==> config.mk <==
export PLATFORM = asap7
export DESIGN_NAME = spi_byte_sequencer
export DESIGN_NICKNAME = d
export VERILOG_FILES = /design/src/rtl/spi_byte_sequencer.sv
export SDC_FILE = /design/constraint.sdc
export NUM_CORES = 1
export LEC_CHECK = 0
export BUFFER_PORTS_ARGS = -buffer_cell BUFx4_ASAP7_75t_R
export CORE_MARGIN = 1
export CORE_UTILIZATION = 57
export CORNER = TC
export CTS_CLUSTER_DIAMETER = 30
export DETAILED_ROUTE_END_ITERATION = 16
export GPL_TIMING_DRIVEN = 1
export HOLD_SLACK_MARGIN = 8.0
export PLACE_DENSITY = 0.81
export SYNTH_ARGS = -nofsm -noshare
export SYNTH_HDL_FRONTEND = slang
export SYNTH_SLANG_ARGS = --single-unit
==> constraint.sdc <==
# times in ps, capacitances in fF
create_clock -name clk -period 416 [get_ports clk]
set_input_delay 41.6 -clock clk [delete_from_list [all_inputs] [get_ports clk]]
set_output_delay 41.6 -clock clk [all_outputs]
set_load 1 [all_outputs]
==> src/rtl/spi_byte_sequencer.sv <==
// spi_byte_sequencer
//   Drives the SPI wrapper's 8-bit processor bus so that the SB_SPI hard IP
//   runs as an SPI master without a soft CPU. After reset it writes
//   CR1/CR2/BR. It then performs one full-duplex byte for each accepted
//   request. Chip select is held across a frame until a byte tagged last
//   has been transferred.
//
//   Request handshake: a request is taken on any clock where
//   req_valid && req_ready. req_ready is high only in IDLE. req_valid is
//   ignored in every other state. Each accepted byte produces exactly one
//   rsp_valid pulse, carrying the MISO byte in rsp_data. The only exception
//   is a byte aborted by a timeout, which produces no response.
//
// Ports
//   clk, rst                 clock, synchronous active-high reset
//   req_valid/ready/data/last   byte request channel
//   rsp_valid, rsp_data      one-cycle response pulse with received byte
//   busy                     high whenever the sequencer is not in IDLE
//   err                      sticky timeout flag, cleared only by rst
//   bus_cs/we/addr/din       wrapper bus request, held until bus_rdy
//   bus_dout, bus_rdy        wrapper read data and access-complete strobe
module spi_byte_sequencer #(
  parameter logic [7:0]  CR1_VAL = 8'h80,
  parameter logic [7:0]  CR2_VAL = 8'hC0,
  parameter logic [7:0]  BR_VAL  = 8'h05,
  parameter logic [7:0]  CSR_ON  = 8'h01,
  parameter logic [7:0]  CSR_OFF = 8'h00,
  parameter logic [15:0] TIMEOUT = 16'd1023
) (
  input  logic       clk,
  input  logic       rst,
  input  logic       req_valid,
  output logic       req_ready,
  input  logic [7:0] req_data,
  input  logic       req_last,
  output logic       rsp_valid,
  output logic [7:0] rsp_data,
  output logic       busy,
  output logic       err,
  output logic       bus_cs,
  output logic       bus_we,
  output logic [7:0] bus_addr,
  output logic [7:0] bus_din,
  input  logic [7:0] bus_dout,
  input  logic       bus_rdy
);

  localparam logic [7:0] ADDR_CR1  = 8'h09;
  localparam logic [7:0] ADDR_CR2  = 8'h0A;
  localparam logic [7:0] ADDR_BR   = 8'h0B;
  localparam logic [7:0] ADDR_SR   = 8'h0C;
  localparam logic [7:0] ADDR_TXDR = 8'h0D;
  localparam logic [7:0] ADDR_RXDR = 8'h0E;
  localparam logic [7:0] ADDR_CSR  = 8'h0F;

  typedef enum logic [3:0] {
    INIT_CR1, INIT_CR2, INIT_BR, IDLE, CS_ON, POLL_TRDY,
    TX, POLL_RRDY, RX, POLL_TIP, CS_OFF
  } state_t;

  state_t      state, state_next;
  logic [7:0]  data_q;
  logic        last_q;
  logic        cs_held;
  logic [15:0] tcnt;

  logic        acc_we;
  logic [7:0]  acc_addr;
  logic [7:0]  acc_din;
  logic        done;
  logic        timeout;

  assign done = bus_cs & bus_rdy;
  // A completing access wins over a timeout that expires in the same cycle.
  assign timeout = (state != IDLE) && (tcnt >= TIMEOUT) && !done;

  always_comb begin
    state_next = state;
    acc_we     = 1'b0;
    acc_addr   = 8'h00;
    acc_din    = 8'h00;
    req_ready  = 1'b0;
    busy       = 1'b1;
    case (state)
      INIT_CR1: begin
        acc_we = 1'b1; acc_addr = ADDR_CR1; acc_din = CR1_VAL;
        if (done) state_next = INIT_CR2;
      end
      INIT_CR2: begin
        acc_we = 1'b1; acc_addr = ADDR_CR2; acc_din = CR2_VAL;
        if (done) state_next = INIT_BR;
      end
      INIT_BR: begin
        acc_we = 1'b1; acc_addr = ADDR_BR; acc_din = BR_VAL;
        if (done) state_next = IDLE;
      end
      IDLE: begin
        req_ready = 1'b1;
        busy      = 1'b0;
        if (req_valid) state_next = cs_held ? POLL_TRDY : CS_ON;
      end
      CS_ON: begin
        acc_we = 1'b1; acc_addr = ADDR_CSR; acc_din = CSR_ON;
        if (done) state_next = POLL_TRDY;
      end
      POLL_TRDY: begin
        acc_addr = ADDR_SR;
        if (done && bus_dout[4]) state_next = TX;
      end
      TX: begin
        acc_we = 1'b1; acc_addr = ADDR_TXDR; acc_din = data_q;
        if (done) state_next = POLL_RRDY;
      end
      POLL_RRDY: begin
        acc_addr = ADDR_SR;
        if (done && bus_dout[3]) state_next = RX;
      end
      RX: begin
        acc_addr = ADDR_RXDR;
        if (done) state_next = last_q ? POLL_TIP : IDLE;
      end
      POLL_TIP: begin
        acc_addr = ADDR_SR;
        if (done && !bus_dout[7]) state_next = CS_OFF;
      end
      CS_OFF: begin
        acc_we = 1'b1; acc_addr = ADDR_CSR; acc_din = CSR_OFF;
        if (done) state_next = IDLE;
      end
      default: state_next = INIT_CR1;
    endcase
    // A stuck access tears the frame down. If the teardown write itself
    // stalls, give up and go straight back to IDLE.
    if (timeout) state_next = (state == CS_OFF) ? IDLE : CS_OFF;
  end

  always_ff @(posedge clk) begin
    if (rst) state <= INIT_CR1;
    else     state <= state_next;
  end

  always_ff @(posedge clk) begin
    if (rst) begin
      rsp_valid <= 1'b0;
      rsp_data  <= 8'h00;
      err       <= 1'b0;
      bus_cs    <= 1'b0;
      bus_we    <= 1'b0;
      bus_addr  <= 8'h00;
      bus_din   <= 8'h00;
      data_q    <= 8'h00;
      last_q    <= 1'b0;
      cs_held   <= 1'b0;
      tcnt      <= 16'd0;
    end else begin
      rsp_valid <= (state == RX) && done;
      if ((state == RX) && done) rsp_data <= bus_dout;

      if ((state == IDLE) && req_valid) begin
        data_q <= req_data;
        last_q <= req_last;
      end

      // An access ends on bus_rdy or on a timeout. A new access only launches
      // from a cycle with bus_cs low, which guarantees one idle cycle between
      // accesses. Polls relaunch the same read after that idle cycle.
      if (done || timeout) begin
        bus_cs <= 1'b0;
      end else if ((state != IDLE) && !bus_cs && (state_next == state)) begin
        bus_cs   <= 1'b1;
        bus_we   <= acc_we;
        bus_addr <= acc_addr;
        bus_din  <= acc_din;
      end

      if ((state == CS_ON) && done) cs_held <= 1'b1;
      if ((state == CS_OFF) && (done || timeout)) cs_held <= 1'b0;

      if (timeout) err <= 1'b1;

      if ((state_next != state) || done) tcnt <= 16'd0;
      else if (tcnt != 16'hFFFF)         tcnt <= tcnt + 16'd1;
    end
  end

endmodule

==> impl_metrics.ini, run 1 <==
[outcome]
status = completed

[placement]
port_buffer_count = 46
final_estimated_routing_congestion_in_global_placement = 0.630
post-dp-hpwl_um = 579
dp.cells = 422
place_worst_setup_slack_ps = 4.33

[setup_path]
critPathCaptureType = flop
crit_fanout = 16
path_class = reg2reg
timing.reg2reg.worst_path_depth = 8
crit_path_launch_type = flop
required_ps = 459
regToRegSetupSlack_ps = 0.7
worstReg2RegStart = tcnt[4]
crit-reg2reg-capture = bus_din[7]
cp.arrival_ps = 458

[timing]
layout_setup_ws_ps = 0.662
max_frequency_mhz = 2410
grt_setup_unrepaired = true
timing.slew.headroom_pct = 77.2
setup-violations-final = 0
clock_skew_ps = 7.08
hold_violations = 0
finalCritPeriodShare_pct = 99.8
worst-slew-pin-transition_ps = 73.1
timing.final.max_slew_violations = 0
min_period_ps = 415

[global_routing]
globalRoutem3Util_pct = 17.8
global_route.usage.m4_pct = 2.55
grt_overflow_total = 0
most_congested_layer_reported_by_global_routing = M2
track_usage_pct = 8.75
grt_pass1_wl_um = 1270
grt_pass1_vias = 2897
grt_start_max_net_pins = 34
grt_use_m2_pct = 19.0

[synth]
synth-seq-cells = 54
synthDominantCellAreaShare_pct = 38.8
yosysWarningCount = 1
syn-instance-count = 316
synthTopCellsByArea = DFFHQNx1_ASAP7_75t_R 39%, OA211x2_ASAP7_75t_R 9.8%, INVx1_ASAP7_75t_R 4.6%, AO21x1_ASAP7_75t_R 4.5%, NAND2x1_ASAP7_75t_R 3.9%
avgSynthCellArea_um2 = 0.128
asyncSetResetFlopFracSynth_pct = 0
synth_ff_type = DFFHQNx1_ASAP7_75t_R
yosys.cell_types.count = 41
synth_seq_area_share_pct = 38.8
syn-cell-area_um2 = 40.6
largest_area_contributor_in_the_netlist = DFFHQNx1_ASAP7_75t_R

[floorplanning]
die_y_extent_um = 10.4
floorplan_die_area_um2 = 109
floorplan.initialDensity_pct = 59.8
pin_count = 51
core-area_um2 = 67.8
rows = 30
die_width_um = 10.4

[detailed_routing]
viasPerCell = 7.04
drt_wl_cell_um = 1.79
final_antenna_net_count = 0
drt_drc_violations_left = 0
first_drt_iteration_drcs = 107
num_vias = 3064
route.final.wire_length_um = 777
first_pass_iters = 2

[clock_network]
cts_tree = done
clock_transition_at_path_regs_ps = 51
ctsRootBufferMaster = BUFx2_ASAP7_75t_R
cts.path.max_buffers = 2
clkSinkCount = 54
worst_skew_pair.late_latency_ps = 60
ctsHtreeMaxLevel = 2
numCtsBuffers = 5

[pwr]
p_leak_nw = 52.2
vdd.ir_drop.worst_mv = 2.66
powerDensity_mw_per_mm2 = 7250

[cells_and_area]
finalNonFillerCells = 435
synthToLayoutAreaGrowth_pct = 19.5
antenna_cells = 0
design.final.nets = 395
drive_above_1_share_pct = 43.5
n_fill_cell = 370

[worst_hold_path]
min_delay_path_depth = 2
hold_path_end = data_q[4]
hold_path_class = in2reg
worst_hold_startpoint = req_data[4]

[flow_run]
maxCapViolCount = 0
==> Yosys cell counts, types with 3 or more instances <==
library cell / number
AND2x2_ASAP7_75t_R: 13
AND2x4_ASAP7_75t_R: 6
AND3x1_ASAP7_75t_R: 15
AND4x1_ASAP7_75t_R: 5
AO21x1_ASAP7_75t_R: 21
AO32x1_ASAP7_75t_R: 4
BUFx2_ASAP7_75t_R: 16
DFFHQNx1_ASAP7_75t_R: 54
INVx1_ASAP7_75t_R: 43
NAND2x1_ASAP7_75t_R: 18
NOR2x1_ASAP7_75t_R: 7
OA211x2_ASAP7_75t_R: 34
OA21x2_ASAP7_75t_R: 8
OAI21x1_ASAP7_75t_R: 8
OR3x1_ASAP7_75t_R: 15
OR4x1_ASAP7_75t_R: 7
OR4x2_ASAP7_75t_R: 3
XNOR2x2_ASAP7_75t_R: 4
XOR2x2_ASAP7_75t_R: 5
==> where the power goes <==
group | internal (mW) | switching [mW]
Sequential | 0.168 | 0.00485
Clock | 0.0395 | 0.0493
Combinational | 0.0440 | 0.0461
Total | 0.251 | 0.100
==> critical path, cell delays in order (launching register included) <==
cell and delay, ps:
DFFHQNx1_ASAP7_75t_R 65, OR5x1_ASAP7_75t_R 56, OR3x2_ASAP7_75t_R 47, AO221x2_ASAP7_75t_R 45
OA211x2_ASAP7_75t_R 38, AO32x1_ASAP7_75t_R 39, AND4x2_ASAP7_75t_R 41, OA211x2_ASAP7_75t_R 49
AOI211x1_ASAP7_75t_R 15
==> per-stage QoR <==
stage / hold slack, ps / TNS [ps] / cell area [um^2] / utilization [%] / total power [mW]
floorplan: 53.6 / 0 / 40.7 / - / 0.245
detailed placement: 59.1 / 0 / 47.0 / 69.3 / 0.266
CTS: 12.6 / 0 / 48.4 / 71.3 / 0.350
finish: 12.3 / 0 / 48.5 / 71.5 / 0.351
global placement: 58.5 / 0 / 47.0 / 69.3 / 0.266
global route: 8.25 / -5.33 / 48.5 / 71.5 / 0.360
==> layout make-up <==
| type | count | area, um^2 | area share, % |
|---|---|---|---|
| tap | 60 | 1.75 | 3.61 |
| clock buffer | 7 | 0.875 | 1.81 |
| clock inverter | 1 | 0.0729 | 0.150 |
| sequential | 54 | 15.7 | 32.5 |
| timing repair buffer | 68 | 6.60 | 13.6 |
| tie | 4 | 0.175 | 0.361 |
| multi-input combinational | 197 | 21.2 | 43.8 |
| inverter | 44 | 2.03 | 4.18 |
==> metal layers <==
metal  vias to the layer above  wire length [um]
M1                        1207                 -
M5                           0                34
M3                         208               387
M4                          45                72
M6                           0                 0
M2                        1604               282
M7                           -                 0
==> worst max-delay path by stage <==
| stage | startpoint | to | slack (ps) |
|---|---|---|---|
| 6_report | tcnt[4] | bus_din[7] | 0.7 |
| 2_1_floorplan | tcnt[2] | bus_din[1] | 21 |
| 3_5_place_dp | tcnt[2] | tcnt[4] | 4 |
| 3_3_place_gp | tcnt[3] | bus_din[7] | 13 |
| 4_1_cts | tcnt[4] | bus_din[7] | 0.8 |
| 5_1_grt | tcnt[4] | bus_din[7] | -5 |
==> what timing repair did <==
action,in CTS,in global routing
hold buffers,1,0
resized for setup,0,1
setup buffers,4,0
pin swaps,0,1
endpoints found under the setup margin,1,7
hold endpoints to repair,1,0
==> layout by cell type (no fill, tap or decap), types with 2 or more instances in the layout <==
master / synthesis / routed
DFFHQNx1_ASAP7_75t_R: 54 / 54
BUFx4_ASAP7_75t_R: 0 / 46
INVx1_ASAP7_75t_R: 43 / 43
OA211x2_ASAP7_75t_R: 34 / 34
AO21x1_ASAP7_75t_R: 21 / 21
BUFx3_ASAP7_75t_R: 2 / 21
NAND2x1_ASAP7_75t_R: 18 / 18
OR3x1_ASAP7_75t_R: 15 / 15
AND3x1_ASAP7_75t_R: 15 / 15
AND2x2_ASAP7_75t_R: 13 / 13
OA21x2_ASAP7_75t_R: 8 / 8
OAI21x1_ASAP7_75t_R: 8 / 8
NOR2x1_ASAP7_75t_R: 7 / 7
OR4x1_ASAP7_75t_R: 7 / 7
BUFx2_ASAP7_75t_R: 16 / 7
AND2x4_ASAP7_75t_R: 6 / 6
AND4x1_ASAP7_75t_R: 5 / 5
XOR2x2_ASAP7_75t_R: 5 / 5
AO32x1_ASAP7_75t_R: 4 / 4
XNOR2x2_ASAP7_75t_R: 4 / 4
TIELOx1_ASAP7_75t_R: 1 / 4
OR4x2_ASAP7_75t_R: 3 / 3
NAND2x2_ASAP7_75t_R: 2 / 2
AND5x1_ASAP7_75t_R: 2 / 2
OR2x2_ASAP7_75t_R: 2 / 2
OR5x1_ASAP7_75t_R: 2 / 2
AOI211x1_ASAP7_75t_R: 2 / 2
==> sequential cells by signal, summed over array words and instances, names as in the netlist <==
| register | cells |
|---|---|
| bus_din | 8 |
| bus_cs | 1 |
| rsp_valid | 1 |
| state | 4 |
| err | 1 |
| last_q | 1 |
| bus_we | 1 |
| rsp_data | 8 |
| tcnt | 16 |
| bus_addr | 4 |
| data_q | 8 |
| cs_held | 1 |
==> cells by family after synthesis <==
group	Yosys count	synth area share [%]
DFF	54	38.8
xor gates and xnor gates	10	3.99
other	1	0.108
and+or+nand+nor	104	25.1
buffers and inverters	64	9.02
AOI/OAI and AO/OA	83	22.9
No activity file was read; power rests on OpenSTA's default activity.
==> inputs of run 2 (changes only) <==
--- a/config.mk
+++ b/config.mk
@@ -5,9 +5,10 @@
 export SDC_FILE = /design/constraint.sdc
 export NUM_CORES = 1
 export LEC_CHECK = 0
+export ABC_AREA = 1
 export BUFFER_PORTS_ARGS = -buffer_cell BUFx4_ASAP7_75t_R
 export CORE_MARGIN = 1
-export CORE_UTILIZATION = 57
+export CORE_UTILIZATION = 58
 export CORNER = TC
 export CTS_CLUSTER_DIAMETER = 30
 export DETAILED_ROUTE_END_ITERATION = 16
==> impl_metrics.ini, run 2 <==
[outcome]
status = completed

[clock_network]
worst_skew_pair.late_latency_ps = 60
cts.path.max_buffers = 2
clkSinkCount = 54
cts_tree = done
ctsRootBufferMaster = BUFx2_ASAP7_75t_R
numCtsBuffers = 5
ctsHtreeMaxLevel = 2
clock_transition_at_path_regs_ps = 49

[cells_and_area]
seq_area_um2 = 15.8
max_flop_register = tcnt
drive_above_1_share_pct = 39.3
area_occupied_by_multi_input_gates_um2 = 29.2
antenna_cells = 0
layout.cells.most_common = DFFHQNx1_ASAP7_75t_R
layout_common_cells = 53 x DFFHQNx1_ASAP7_75t_R, 52 x NOR2x1_ASAP7_75t_R, 50 x INVx1_ASAP7_75t_R
largest_reg_flops = 16
n_fill_cell = 449
design.final.nets = 471
synthToLayoutAreaGrowth_pct = 15.4

[detailed_routing]
first_pass_iters = 2
final_antenna_net_count = 0
num_vias = 3245
drt_drc_violations_left = 0
viasPerCell = 6.29
first_drt_iteration_drcs = 75
drt_wl_cell_um = 1.64
route.final.wire_length_um = 847

[synth]
synth-xor-area-share_pct = 4.58
dominant_combinational_cell_family_by_area_after_synthesis = simple AND/OR/NAND/NOR gates
synth_seq_area_share_pct = 32.1
avgSynthCellArea_um2 = 0.125
synthTopCellsByArea = DFFHQNx1_ASAP7_75t_R 32%, NOR2x1_ASAP7_75t_R 9.3%, NAND2x1_ASAP7_75t_R 8.6%, OA21x2_ASAP7_75t_R 6.9%, NOR2x2_ASAP7_75t_R 6.5%
syn-instance-count = 393
synth-compound-area-share_pct = 19.5
largest_area_contributor_in_the_netlist = DFFHQNx1_ASAP7_75t_R
yosys.cell_types.count = 33
yosysWarningCount = 1
synth-adder-area-share_pct = 0.267
yosys.area_share.simple_pct = 34.8
synth-seq-cells = 54
asyncSetResetFlopFracSynth_pct = 0
synth_most_common_cell = DFFHQNx1_ASAP7_75t_R
synth_ff_type = DFFHQNx1_ASAP7_75t_R
syn-cell-area_um2 = 49.1
synth_common_cells = 54 x DFFHQNx1_ASAP7_75t_R, 52 x NOR2x1_ASAP7_75t_R, 51 x INVx1_ASAP7_75t_R, 48 x NAND2x1_ASAP7_75t_R, 33 x OA21x2_ASAP7_75t_R
synthDominantCellAreaShare_pct = 32.1

[global_routing]
grt_pass1_wl_um = 1420
grt_pass1_vias = 3153
grt_start_max_net_pins = 20
track_usage_pct = 8.76
grt_overflow_total = 0

[setup_path]
crit_fanout = 11
path_class = reg2reg
critPathCaptureType = flop
crit_path_launch_type = flop
required_ps = 462
cp.arrival_ps = 446

[timing]
timing.setup.tns_ps = 0
min_period_ps = 400
grt_setup_unrepaired = false
max_frequency_mhz = 2500
timing.slew.headroom_pct = 65.5
finalCritPeriodShare_pct = 96.1
layout_setup_ws_ps = 16.1
setup-violations-final = 0
worst-slew-pin-transition_ps = 111
hold_violations = 0
clock_skew_ps = 6.28
timing.final.max_slew_violations = 0

[placement]
final_estimated_routing_congestion_in_global_placement = 0.514
post-dp-hpwl_um = 670
port_buffer_count = 46
place_worst_setup_slack_ps = 14.0

[pwr]
power_report.internal_total_uw = 273
power_frac_comb_pct = 41.8
switching_power_as_a_share_of_total_power_pct = 37.2
vdd.ir_drop.worst_mv = 2.49
power.switching_uw = 162
powerDensity_mw_per_mm2 = 7690
power.clock.fraction_pct = 15.2
share_seq_of_total_power_pct = 43.0
p_leak_nw = 55.8

[floorplanning]
floorplan.initialDensity_pct = 60.3
die_width_um = 11.2
pin_count = 51
rows = 33
floorplan_die_area_um2 = 125
die_y_extent_um = 11.2
core-area_um2 = 81.3

[worst_hold_path]
hold_path_class = in2reg

[flow_run]
maxCapViolCount = 0
[run 2: kinds of logic after synthesis]
| logic type | after synthesis |
|---|---|
| AND/OR/NAND/NOR | 162 |
| XOR/XNOR | 14 |
| AO/OA/AOI/OAI | 87 |
| adder cells (fa/ha/maj) | 1 |
| buffers and inverters | 74 |
| other | 1 |
| flip-flops | 54 |
[run 2: worst paths after layout]
check,start,end,depth (start not counted),slack (ps)
worst max-delay path,state[2],bus_we,13,16
worst min-delay path,req_data[5],data_q[5],2,14
worst max register to register,state[2],bus_we,13,16
worst min register to register,cs_held,cs_held,1,54
[run 2: area by class of cell]
cell class | instances | share of cell area [%]
clock buffers | 6 | 0.850
clock inverters | 1 | 0.129
inverters | 56 | 4.53
multi-input cells | 264 | 51.6
flip-flops and latches | 54 | 27.8
well taps | 66 | 3.40
tie cells | 4 | 0.309
repair buffers | 65 | 11.4
[run 2: per-stage QoR]
stage	util (%)	total power, mW	instances	hold WS [ps]	cell area [um^2]
floorplan	-	0.341	396	36.3	49.2
global placement	68.2	0.373	504	53.9	55.5
detailed placement	68.2	0.375	504	53.9	55.5
CTS	69.1	0.435	513	8.06	56.2
global route	69.6	0.448	516	11.2	56.6
finish	69.6	0.436	516	14.0	56.6
[run 2: per-layer routing]
| layer | vias up | share of wire, % | wire length [um] | GRT usage (%) |
|---|---|---|---|---|
| M2 | 1717 | 41 | 347 | 20.7 |
| M7 | - | 0 | 0 | 0 |
| M5 | 0 | 2.7 | 23 | 2.16 |
| M1 | 1342 | - | - | - |
| M4 | 27 | 9.6 | 81 | 2.95 |
| M6 | 0 | 0 | 0 | 0 |
| M3 | 159 | 47 | 394 | 16.9 |
[run 2: critical path, stage by stage, from the launching register on]
cell and delay [ps]:
DFFHQNx1_ASAP7_75t_R 71, BUFx3_ASAP7_75t_R 28, NAND2x2_ASAP7_75t_R 15, NOR2x2_ASAP7_75t_R 24
NOR2x2_ASAP7_75t_R 22, INVx2_ASAP7_75t_R 10, AOI21x1_ASAP7_75t_R 30, NOR3x1_ASAP7_75t_R 35
XOR2x2_ASAP7_75t_R 43, NOR2x2_ASAP7_75t_R 18, NAND3x2_ASAP7_75t_R 19, BUFx6f_ASAP7_75t_R 32
NOR2x2_ASAP7_75t_R 18, NOR2x2_ASAP7_75t_R 12
[run 2: power by group through the flow]
stage	clock [mW]	combinational, mW	sequential, mW
5_1_grt	0.0702	0.190	0.188
3_5_place_dp	0	0.180	0.195
3_3_place_gp	0	0.178	0.195
6_report	0.0664	0.182	0.187
4_1_cts	0.0669	0.180	0.188
2_1_floorplan	0	0.147	0.194
[run 2: repair_timing]
item	4_1_cts	5_1_grt
hold buffers	2	1
setup buffers	0	2
endpoints found under the setup margin	0	21
gates resized for setup	0	5
hold endpoints to repair	4	1
